<file path="src/rtl/bproc_pkg.sv">
// Shared types and constants for the branch-process update scheduler.
package bproc_pkg;

  localparam int BPROC_DW = 33;
  localparam logic [BPROC_DW-1:0] BPROC_ZERO = '0;

  typedef enum logic [1:0] {
    IDLE     = 2'd0,
    TBL_BUSY = 2'd1,
    CORR     = 2'd2
  } bproc_state_e;

  // An all-zero payload is a learning commit that targets the predictor tables.
  function automatic logic bproc_is_commit(input logic [BPROC_DW-1:0] d);
    return d == BPROC_ZERO;
  endfunction

endpackage

</file>
<file path="src/rtl/bproc_sched_arb.sv">
// Eligibility and grant logic for the update scheduler; BPROC_SCHED_RR_EN
// selects round-robin arbitration instead of fixed back-over-prev priority.
module bproc_sched_arb
  import bproc_pkg::*;
#(
  parameter int MAX_PENDING = 8
) (
`ifdef BPROC_SCHED_RR_EN
  input  logic       clk,
  input  logic       rst,
`endif
  input  logic       i_idle,
  input  logic       i_prev_valid,
  input  logic       i_back_valid,
  input  logic [3:0] i_pending_cnt,
  output logic       o_gnt_prev,
  output logic       o_gnt_back
);

  localparam logic [3:0] MAXP = 4'(MAX_PENDING);

  logic w_elig_prev;
  logic w_elig_back;

  assign w_elig_back = i_idle & i_back_valid;
  assign w_elig_prev = i_idle & i_prev_valid & (i_pending_cnt < MAXP);

`ifdef BPROC_SCHED_RR_EN
  // r_last_back remembers which source won the previous grant; starts as back.
  logic r_last_back;

  always_ff @(posedge clk or negedge rst) begin
    if (!rst) begin
      r_last_back <= 1'b1;
    end else if (o_gnt_back | o_gnt_prev) begin
      r_last_back <= o_gnt_back;
    end
  end

  always_comb begin
    o_gnt_back = w_elig_back & (~w_elig_prev | ~r_last_back);
    o_gnt_prev = w_elig_prev & (~w_elig_back | r_last_back);
  end
`else
  assign o_gnt_back = w_elig_back;
  assign o_gnt_prev = w_elig_prev & ~w_elig_back;
`endif

endmodule

</file>
<file path="src/rtl/bproc_update_sched.sv">
// Shares table/correct-PC update resources between the front-end learn stream
// and the back-end resolution stream. Optional macro: BPROC_SCHED_RR_EN.
module bproc_update_sched
  import bproc_pkg::*;
#(
  parameter int TBL_LAT     = 2,
  parameter int MAX_PENDING = 8
) (
  input  logic                clk,
  input  logic                rst,
  input  logic                prev_valid,
  input  logic [BPROC_DW-1:0] prev_data,
  output logic                prev_ready,
  input  logic                back_valid,
  input  logic [BPROC_DW-1:0] back_data,
  output logic                back_ready,
  output logic                tbl_fire,
  output logic                corr_fire,
  output logic [BPROC_DW-1:0] upd_data,
  output logic [3:0]          pending_cnt,
  output logic                underflow_err
);

  localparam int CW = (TBL_LAT > 1) ? $clog2(TBL_LAT) : 1;
  localparam logic [CW-1:0] CNT_LOAD = CW'(TBL_LAT - 1);

  bproc_state_e        r_state;
  bproc_state_e        w_state_nxt;
  logic [CW-1:0]       r_cnt;
  logic [CW-1:0]       w_cnt_nxt;
  logic                r_tbl_fire;
  logic                r_corr_fire;
  logic [BPROC_DW-1:0] r_upd_data;
  logic [3:0]          r_pending;
  logic                r_underflow;

  logic                w_idle;
  logic                w_gnt_prev;
  logic                w_gnt_back;
  logic                w_gnt;
  logic                w_commit;
  logic [BPROC_DW-1:0] w_gnt_data;
  logic [3:0]          w_pend_nxt;
  logic                w_uf_set;

  assign w_idle = (r_state == IDLE);

  bproc_sched_arb #(
    .MAX_PENDING(MAX_PENDING)
  ) u_arb (
`ifdef BPROC_SCHED_RR_EN
    .clk           (clk),
    .rst           (rst),
`endif
    .i_idle        (w_idle),
    .i_prev_valid  (prev_valid),
    .i_back_valid  (back_valid),
    .i_pending_cnt (r_pending),
    .o_gnt_prev    (w_gnt_prev),
    .o_gnt_back    (w_gnt_back)
  );

  assign w_gnt      = w_gnt_prev | w_gnt_back;
  assign w_gnt_data = w_gnt_back ? back_data : prev_data;
  assign w_commit   = bproc_is_commit(w_gnt_data);

  assign prev_ready = w_gnt_prev;
  assign back_ready = w_gnt_back;

  // The count is loaded with TBL_LAT-1 and the table stays busy until it has
  // been observed at zero, so the tables are held for exactly TBL_LAT cycles.
  always_comb begin
    w_state_nxt = r_state;
    w_cnt_nxt   = r_cnt;
    case (r_state)
      IDLE: begin
        if (w_gnt) begin
          if (w_commit) begin
            w_state_nxt = TBL_BUSY;
            w_cnt_nxt   = CNT_LOAD;
          end else begin
            w_state_nxt = CORR;
          end
        end
      end
      TBL_BUSY: begin
        if (r_cnt == '0) begin
          w_state_nxt = IDLE;
        end else begin
          w_cnt_nxt = r_cnt - 1'b1;
        end
      end
      CORR:    w_state_nxt = IDLE;
      default: w_state_nxt = IDLE;
    endcase
  end

  // In-flight branch tracking: prev adds, back commit retires, back flush clears.
  always_comb begin
    w_pend_nxt = r_pending;
    w_uf_set   = 1'b0;
    if (w_gnt_prev) begin
      w_pend_nxt = r_pending + 4'd1;
    end else if (w_gnt_back) begin
      if (w_commit) begin
        if (r_pending == 4'd0) begin
          w_uf_set = 1'b1;
        end else begin
          w_pend_nxt = r_pending - 4'd1;
        end
      end else begin
        w_pend_nxt = 4'd0;
      end
    end
  end

  always_ff @(posedge clk or negedge rst) begin
    if (!rst) begin
      r_state     <= IDLE;
      r_cnt       <= '0;
      r_tbl_fire  <= 1'b0;
      r_corr_fire <= 1'b0;
      r_upd_data  <= '0;
      r_pending   <= 4'd0;
      r_underflow <= 1'b0;
    end else begin
      r_state     <= w_state_nxt;
      r_cnt       <= w_cnt_nxt;
      r_tbl_fire  <= w_gnt & w_commit;
      r_corr_fire <= w_gnt & ~w_commit;
      if (w_gnt) begin
        r_upd_data <= w_gnt_data;
      end
      r_pending <= w_pend_nxt;
      if (w_uf_set) begin
        r_underflow <= 1'b1;
      end
    end
  end

  assign tbl_fire      = r_tbl_fire;
  assign corr_fire     = r_corr_fire;
  assign upd_data      = r_upd_data;
  assign pending_cnt   = r_pending;
  assign underflow_err = r_underflow;

endmodule

</file>
<file path="config.mk">
export PLATFORM = asap7
export DESIGN_NAME = bproc_update_sched
export DESIGN_NICKNAME = d
export VERILOG_FILES = /design/src/rtl/bproc_pkg.sv /design/src/rtl/bproc_sched_arb.sv /design/src/rtl/bproc_update_sched.sv
export SDC_FILE = /design/constraint.sdc
export NUM_CORES = 1
export LEC_CHECK = 0
export ABC_AREA = 1
export BUFFER_PORTS_ARGS = -buffer_cell BUFx2_ASAP7_75t_R
export CAP_MARGIN = 20
export CORE_ASPECT_RATIO = 0.7
export CORE_MARGIN = 2
export CORE_UTILIZATION = 25
export CORNER = WC
export CTS_BUF_LIST = BUFx8_ASAP7_75t_R
export DETAILED_ROUTE_END_ITERATION = 12
export PLACE_DENSITY = 0.45
export SYNTH_ARGS = -nofsm -noshare
export SYNTH_HDL_FRONTEND = slang
export SYNTH_HIERARCHICAL = 1
export SYNTH_MINIMUM_KEEP_SIZE = 0
export SYNTH_SLANG_ARGS = --single-unit
</file>
<file path="constraint.sdc">
# times in ps, capacitances in fF
create_clock -name clk -period 490 [get_ports clk]
set_clock_uncertainty 15 [all_clocks]
set_input_delay 24.5 -clock clk [delete_from_list [all_inputs] [get_ports clk]]
set_output_delay 24.5 -clock clk [all_outputs]
set_load 1 [all_outputs]
</file>
==> run metrics, run 1 <==
Clock Tree Buf Depth=2; Routed Antenna Nets=0; Area Overhead vs Synth=42.14%; WS Path Type=reg -> reg; failing checks=setup timing; crit-path max cell delay=100 ps; Peak VDD IR=2537 uV; Initial Utilization=25.56%; main area contributors after synthesis=DFFASRHQNx1 34%, NOR2x1 15%, NAND2x1 8.3%, AND2x2 8.1%, INVx1 6.8%; worst hold endpoint=upd_data[0]; top sig layer=M5; M4 WL post-DR=150 um; Most used DFF post-synth=DFFASRHQNx1; routed vias=3896; register area share after synthesis=34.37%; detailed-router iteration count before antenna repair=3; CP max-delay cell=DFFASRHQNx1; Clk Tree Root Cell=BUFx8; CORE AREA=185.5 um^2; Final WS setup=-62.36 ps; Synth Register Bits=43; cell area after synthesis=47.43 um^2; crit path DAT=579 ps; min Tclk post-route=552.4 ps; Hold Path Depth=4; Core Rows=42; R2R cell count=13; Finished Layout Cells=713; hpwl dp=1093 um; Inserted Clock Buffers=5; Die X=20.46 um; Hold Fails Final Rpt=0; total track usage=5.087%; Hold Crit Start=back_data[0]; DP Worst Slack=-62.29 ps; Crit Path Max Fanout=7; Clock Pin Slew Worst Setup and Hold Paths=26 ps; async set-or-reset flop fraction in the synthesized netlist=100.0%; CTS tree=done; path category of the worst min-delay check=in -> reg; Worst setup EP type=flip-flop; critical path startpoint category=flip-flop; Final Cycle Share=112.7%; flop2flop setup slack=-62 ps; Syn. warnings=33; GR Overflow Total=0; Die Ht=15.52 um; M3 wire length=510 um; CTS HTree Levels=2; Slew Viols, Final=0; Synth top cells by count=83 x NOR2x1, 74 x INVx1, 45 x NAND2x1, 44 x AND2x2, 43 x DFFASRHQNx1; Mapped Avg Cell Area=0.1171 um^2; PortBufs=111; r2r startpoint=r_state[1]; clock sink total=43; endpoints failing setup=10; first-pass GRT wire length=2031 um; wire length per cell=1.867 um; CP Cell Sequence=AND2x4 > AND2x4 > BUFx6f > BUFx12f > NAND2x2 > OAI21x1 > NOR2x1 > NAND3x1 > NOR2x1 > NAND3x2 > OAI21x1 > NAND2x1 > NAND2x2; DRT iter0 DRCs=35; count of cell types in the netlist=27; routed vias/inst=5.464; top cell type's share of synthesized area=34.37%; RSZ-0062 raised after global routing=true; PwrDens=5436 nW/um^2; largest net degree at the start of global routing=25; num ports=112; full die area=317.6 um^2; Cells after Synth=405; Leak=717.4 nW; Slew @ Worst Pin=147.1 ps; Max-slew headroom=54.03%; count leader, synth=NOR2x1; nets@finish=698; r2r endpoint=pending_cnt[0]; Routed WL=1331 um; Clock Latency Late Sink=71 ps; layout cell share with drive strength beyond 1=43.40%; CP bufs+invs=2; CP delay by family, top=simple AND/OR/NAND/NOR gates; # diodes=0; Setup crit start=r_state[1]; routability cong.=0.5368; DRC viols=0; Final Util=36.34%; Required @ worst endpoint=517 ps; Max-Cap Viols=0; Max Freq=1.810 GHz; largest area contributor in the netlist=DFFASRHQNx1; Routed M2 length=587 um; DP Cell Count=688; status=finished, violations left; number of global-route vias before repair=3817
-- worst min-delay path, cell delays in order --
cell	delay, ps
BUFx2	26
NAND2x2	16
OAI21x1	13
AO21x1	31
-- layout make-up --
cell class / count / area, um^2
Fill cell: 996 / 118.1
Tap cell: 84 / 2.449
Multi-Input combinational cell: 266 / 26.35
Sequential cell: 43 / 16.30
Inverter: 79 / 3.601
Clock inverter: 3 / 0.1895
Timing Repair Buffer: 190 / 15.78
Tie cell: 43 / 1.881
Clock buffer: 5 / 0.8748
-- registers in the layout, summed over array words and instances, names as in the netlist --
name           count
upd_data          33
pending_cnt        4
r_state            2
corr_fire          1
r_cnt              1
tbl_fire           1
underflow_err      1
-- cells by family after synthesis --
kind of cell / synth area share, %
flip-flops: 34.37
other: 0.09222
AND/OR/NAND/NOR: 37.63
buffers and inverters: 11.71
AO/OA/AOI/OAI: 15.86
XOR/XNOR: 0.3381
-- where the power goes --
group / internal (W) / switching, W
combinational: 0.000101 / 0.000100
sequential: 0.0000996 / 0.00000687
clock: 0.0000287 / 0.0000295
total: 0.000229 / 0.000137
-- layout by cell type, fill, tap and decap left out, drive strengths merged --
cell type  count
DFFASRHQN     43
NAND3          5
NAND2         50
OAI22          2
OR2            2
OR3            2
XOR2           1
NOR3           2
AND2          44
INV           82
OA21           1
AND3           2
AOI21         11
NOR2          85
TIEHI         43
BUF          195
AO21          36
OAI21         23
-- worst max path at each step --
stage                                end  cells past startpoint
after floorplan           pending_cnt[0]                     14
after global placement    pending_cnt[2]                     14
after detailed placement  pending_cnt[0]                     14
after CTS                 pending_cnt[0]                     13
after global routing      pending_cnt[0]                     13
final                     pending_cnt[0]                     13
-- per-layer routing --
layer,vias up,GRT usage [%]
M1,1606,-
M2,2029,11.90
M3,198,8.244
M4,63,2.925
M5,0,2.231
M6,0,0
M7,-,0
-- what timing repair did --
action / 4_1_cts / 5_1_grt
setup buffers: 10 / 2
endpoints found under the setup margin: 10 / 10
pin swaps: 30 / 15
resized for setup: 31 / 2
hold buffers: 4 / 0
cloned: 1 / 0
endpoints found under the hold margin: 21 / 0
-- through the flow --
| stage | setup TNS, ps | total power (W) | cell area [um^2] | hold slack (ps) |
|---|---|---|---|---|
| 3_3_place_gp | -525.4 | 0.0002973 | 63.07 | 42.80 |
| 6_report | -494.3 | 0.0003665 | 67.42 | 2.068 |
| 3_5_place_dp | -554.4 | 0.0002978 | 63.07 | 43.62 |
| 2_1_floorplan | -287.7 | 0.0002363 | 49.50 | -18.75 |
| 4_1_cts | -486.6 | 0.0003714 | 67.18 | 0.6463 |
| 5_1_grt | -726.8 | 0.0003864 | 67.42 | 0.5540 |
Note: power is estimated with default switching activity, not from simulation.
==> inputs of run 2 (changes only) <==
--- a/config.mk
+++ b/config.mk
@@ -8,7 +8,7 @@
 export ABC_AREA = 1
 export BUFFER_PORTS_ARGS = -buffer_cell BUFx2_ASAP7_75t_R
 export CAP_MARGIN = 20
-export CORE_ASPECT_RATIO = 0.7
+export CORE_ASPECT_RATIO = 1.1
 export CORE_MARGIN = 2
 export CORE_UTILIZATION = 25
 export CORNER = WC
==> run 2 against run 1 <==
Combinational power is essentially flat. Die area fell by 0.51%. Sequential power barely moved. Sequential cell count unchanged. Sequential share of layout area fell by 0.14 points. The flow still finishes with violations (setup timing). First-iteration DRC count up 63%.
==> run metrics, run 2 (synthesized netlist as in run 1, its figures left out) <==
status=finished, violations left; failing checks=setup timing; crit path DAT=562 ps; WS Path Type=reg -> reg; Max-Cap Viols=0; placed inst area=62.68 um^2; most frequent cells in the layout=173 x BUFx2, 79 x NOR2x1, 72 x INVx1; Hold Crit Start=prev_valid; RSZ-0062 raised after global routing=true; r2r endpoint=pending_cnt[1]; layout cell share with drive strength beyond 1=42.97%; Clock Tree Buf Depth=2; Crit Path Max Fanout=13; Design Area, Final=67.81 um^2; Die Ht=18.45 um; endpoints failing setup=10; Initial Utilization=25.85%; CP dominant cell by count=NOR2x1; hpwl dp=1107 um; # diodes=0; M4 Resource Use GR=2.875%; routed vias=3917; CP delay by family, top=simple AND/OR/NAND/NOR gates; Clock Latency Late Sink=70 ps; Final Cycle Share=109.0%; Hold Path Depth=5; Final WS setup=-44.15 ps; PortBufs=111; R2R cell count=13; Max-slew headroom=37.22%; Clock Pin Slew Worst Setup and Hold Paths=26 ps; Hold Fails Final Rpt=0; CP max-delay cell=DFFASRHQNx1; num ports=112; Required @ worst endpoint=518 ps; Routed M2 length=489 um; clock sink total=43; Clk Tree Root Cell=BUFx8; routability cong.=0.5385; CP bufs+invs=2; DP Worst Slack=-57.74 ps; M3 wire length=661 um; Slew Viols, Final=0; routed vias/inst=5.315; first-pass GRT wire length=2086 um; multi-input logic area=26.40 um^2; Leak=711.2 nW; wire length per cell=1.849 um; commonest non-fill, non-tap cell in the layout=BUFx2; number of global-route vias before repair=3860; CTS tree=done; grt peak-use layer=M3; max reg flops=33; min Tclk post-route=534.2 ps; filler cell count=1032; crit-path max cell delay=98 ps; flop2flop setup slack=-44 ps; CP Cell Sequence=AND2x4 > AND2x6 > INVx8 > NOR2x1 > NOR2x1 > OR2x2 > NOR2x1 > NAND2x1 > BUFx3 > NOR3x1 > AOI21x1 > NAND2x1 > NAND2x2; Slew @ Worst Pin=200.9 ps; worst hold endpoint=pending_cnt[3]; nets@finish=702; DRC viols=0; Inserted Clock Buffers=5; Peak VDD IR=1426 uV; full die area=316.0 um^2; M4 WL post-DR=134 um; r2r startpoint=r_state[1]; path category of the worst min-delay check=in -> reg; Design Power=0.0003675 W; Routed Antenna Nets=0; Area Overhead vs Synth=42.97%; total track usage=5.252%; detailed-router iteration count before antenna repair=4; Routed WL=1363 um; DRT iter0 DRCs=57; largest net degree at the start of global routing=27; Register Area=16.30 um^2; CORE AREA=183.5 um^2; GR Overflow Total=0; critical path startpoint category=flip-flop; Worst setup EP type=flip-flop; Die X=17.13 um; CTS HTree Levels=2; M3 global-route usage=10.88%; PwrDens=5419 nW/um^2; M2 Use GR=9.894%; Max Freq=1.872 GHz; Core Rows=52
[run 2: cell types whose count changed in the layout (fill, tap and decap cells not counted), moves of 3 or more]
cell     delta
AND2x2      -4
NAND2x1     +5
AND2x4      +4
NAND2x2     -5
BUFx2      +11
BUFx6f      -3
BUFx3       -4
[run 2: power breakdown]
group          internal [W]  switching [W]  leakage (nW)
registers         0.0000995     0.00000672          97.7
logic             0.0000982       0.000100           592
clock network     0.0000301      0.0000322          21.5
total              0.000228       0.000139           711
[run 2: how the worst max path moves through the flow]
stage                     end        from  slack [ps]  cells past startpoint
6_report       pending_cnt[1]  r_state[1]         -44                     13
5_1_grt        pending_cnt[1]  r_state[1]         -65                     13
4_1_cts        pending_cnt[2]  r_state[0]         -50                     13
3_5_place_dp   pending_cnt[2]  r_state[1]         -58                     12
3_3_place_gp   pending_cnt[1]  r_state[1]         -54                     12
2_1_floorplan  pending_cnt[0]  r_state[1]         -57                     14
[run 2: metrics by stage]
step,std cells,hold slack (ps),util [%],setup TNS [ps]
after floorplan,447,-18.75,-,-287.7
after global placement,698,57.59,34.16,-429.7
after detailed placement,698,57.36,34.16,-483.2
after CTS,733,0.5526,36.64,-392.6
after global routing,737,4.841,36.96,-534.6
final,737,5.141,36.96,-351.9
[run 2: layer usage]
metal	vias up	share of wire, %
M7	-	0
M6	0	0
M5	0	5.6
M4	77	9.8
M3	189	48
M2	2036	36
M1	1615	-
[run 2: worst register-to-register path, stage delays in order, from the launching register on]
cell         delay, ps
DFFASRHQNx1         98
AND2x4              43
AND2x6              49
INVx8               30
NOR2x1              27
NOR2x1              20
OR2x2               33
NOR2x1              15
NAND2x1             32
BUFx3               35
NOR3x1              25
AOI21x1             37
NAND2x1             28
NAND2x2             21
[run 2: final cells by class]
cell class                 count  share of cell area [%]
clock buffer                   5                   1.290
clock inverter                 3                  0.4300
multi-input combinational    267                   38.94
sequential                    43                   24.04
tap                          104                   4.472
timing repair buffer         193                   22.68
tie                           43                   2.774
inverter                      79                   5.375
[run 2: repair_timing]
action | in CTS | in global routing
pin swaps | 5 | 8
hold buffers | 11 | 0
endpoints found under the setup margin | 10 | 10
setup buffers | 11 | 4
cloned | 5 | 0
hold endpoints to repair | 30 | 0
gates resized for setup | 26 | 9
==> inputs of run 3 (changes only) <==
--- a/config.mk
+++ b/config.mk
@@ -9,7 +9,6 @@
 export BUFFER_PORTS_ARGS = -buffer_cell BUFx2_ASAP7_75t_R
 export CAP_MARGIN = 20
 export CORE_ASPECT_RATIO = 1.1
-export CORE_MARGIN = 2
 export CORE_UTILIZATION = 25
 export CORNER = WC
 export CTS_BUF_LIST = BUFx8_ASAP7_75t_R
==> constraint.sdc (replaced) <==
# times in ps, capacitances in fF
create_clock -name clk -period 490 [get_ports clk]
set_clock_uncertainty 15 [all_clocks]
set_input_delay 147 -clock clk [delete_from_list [all_inputs] [get_ports clk]]
set_output_delay 147 -clock clk [all_outputs]
set_load 1 [all_outputs]
==> run 3 against run 2 <==
The run still ends with setup timing unresolved. Worst hold slack improved by 64 ps. Combinational power rose by 4%. Final cell count fell by 0.14%.
==> run metrics, run 3 (synthesized netlist as in run 1, its figures left out) <==
Area Overhead vs Synth=44.82%; Crit Path Max Fanout=4; Hold Path Depth=1; clock share of power=15.3%; Final WS setup=-54.08 ps; crit path DAT=572 ps; nets@finish=699; max reg flops=33; R2R cell count=16; M4 WL post-DR=63 um; sequential share of power=28.8%; CP dominant cell by count=NAND2x1; failing checks=setup timing; DRC viols=0; RSZ-0062 raised after global routing=true; path category of the worst min-delay check=reg -> reg; min Tclk post-route=544.1 ps; Inserted Clock Buffers=5; Clk Tree Root Cell=BUFx8; Final Util=36.73%; critical path startpoint category=flip-flop; M3 wire length=586 um; Slew Viols, Final=0; endpoints failing setup=12; detailed-router iteration count before antenna repair=2; Slew @ Worst Pin=212.1 ps; routability cong.=0.5461; placed inst area=63.90 um^2; Worst setup EP type=flip-flop; number of global-route vias before repair=3949; Design Area, Final=68.69 um^2; Clock Pin Slew Worst Setup and Hold Paths=25 ps; wire length per cell=1.617 um; Leak=737.9 nW; Final Cycle Share=111.0%; Int Pwr=0.0002336 W; Routed WL=1190 um; DRT iter0 DRCs=64; routed vias=3844; first-pass GRT wire length=1866 um; hpwl dp=963 um; routed vias/inst=5.223; num ports=112; # diodes=0; PwrDens=5374 nW/um^2; Die X=15.13 um; Clock Latency Late Sink=69 ps; Routed M2 length=472 um; clock sink total=43; Clock Tree Buf Depth=2; WS Path Type=reg -> reg; total track usage=5.952%; Max Freq=1.838 GHz; GR Overflow Total=0; CTS HTree Levels=2; Required @ worst endpoint=518 ps; full die area=248.8 um^2; Routed Antenna Nets=0; Max-slew headroom=33.71%; Die Ht=16.45 um; Core Rows=53; sw frac=36.52%; most frequent cells in the layout=154 x BUFx2, 77 x NOR2x1, 73 x INVx1, 43 x DFFASRHQNx1, 43 x TIEHIx1; Finished Layout Cells=736; DP Cell Count=710; Peak VDD IR=1403 uV; Max-Cap Viols=0; hold_buf cts=0; CP Cell Sequence=AND2x4 > BUFx6f > AND2x4 > BUFx4f > NAND2x1 > INVx1 > NOR2x1 > NAND2x1 > NOR2x1 > NAND2x1 > NOR2x1 > NAND3x2 > BUFx6f > AOI21x1 > NAND2x1 > NAND2x2; CTS tree=done; PortBufs=111; CP max-delay cell=DFFASRHQNx1; layout cell share with drive strength beyond 1=43.02%; Initial Utilization=25.36%; CORE AREA=187.0 um^2; Hold Fails Final Rpt=0; commonest non-fill, non-tap cell in the layout=BUFx2; status=finished, violations left; switching power=0.0001348 W; Comb power frac=55.9%; crit-path max cell delay=98 ps; DP Worst Slack=-117.0 ps; largest net degree at the start of global routing=44
## run 3: worst paths after layout
path | endpoint | slack (ps) | from
worst min register to register | r_cnt | 69 | r_cnt
worst max register to register | pending_cnt[0] | -54 | r_state[0]
min in group asynchronous | upd_data[29] | 120 | rst
worst max-delay path | pending_cnt[0] | -54 | r_state[0]
worst min-delay path | r_cnt | 69 | r_cnt
max in group asynchronous | underflow_err | 289 | rst
## run 3: repair_timing
item / CTS / global route
setup buffers: 8 / 6
gates cloned: 4 / 0
endpoints found under the setup margin: 12 / 12
pin swaps: 16 / 25
resized for setup: 35 / 12
## run 3: critical path: cells and delay by family, from the launching register on
family / cells / cell delay, ps
AND/OR/NAND/NOR: 11 / 270
buffers and inverters: 4 / 110
AO/OA/AOI/OAI: 1 / 20
flip-flops: 1 / 98
## run 3: power by group through the flow
stage / Combinational, W / Sequential (W) / Clock [W]
finish: 0.000206 / 0.000106 / 0.0000564
global route: 0.000219 / 0.000108 / 0.0000608
CTS: 0.000205 / 0.000107 / 0.0000585
detailed placement: 0.000190 / 0.000108 / 0
global placement: 0.000189 / 0.000108 / 0
floorplan: 0.000129 / 0.000108 / 0
## run 3: layout make-up
cell class	count	area, um^2
fillers	1008	118.3
tie cells	43	1.881
clock inverters	3	0.1895
flip-flops and latches	43	16.30
well taps	106	3.091
inverters	79	3.645
clock buffers	5	0.8748
multi-input cells	267	26.35
repair buffers	190	16.36
## run 3: routing by layer
layer	GRT usage, %	up-vias	share of wire, %
M1	-	1609	-
M2	12.41	2013	40
M3	12.78	147	49
M4	1.623	71	5.3
M5	2.021	4	5.6
M6	0	0	0
M7	0	-	0
## run 3: through the flow
| stage | total power, W | hold slack (ps) | TNS [ps] |
|---|---|---|---|
| final | 0.0003691 | 69.49 | -457.4 |
| after global routing | 0.0003873 | 72.72 | -710.1 |
| after CTS | 0.0003704 | 70.72 | -469.4 |
| after detailed placement | 0.0002980 | 70.54 | -1119 |
| after global placement | 0.0002974 | 69.83 | -1085 |
| after floorplan | 0.0002363 | 66.07 | -299.9 |
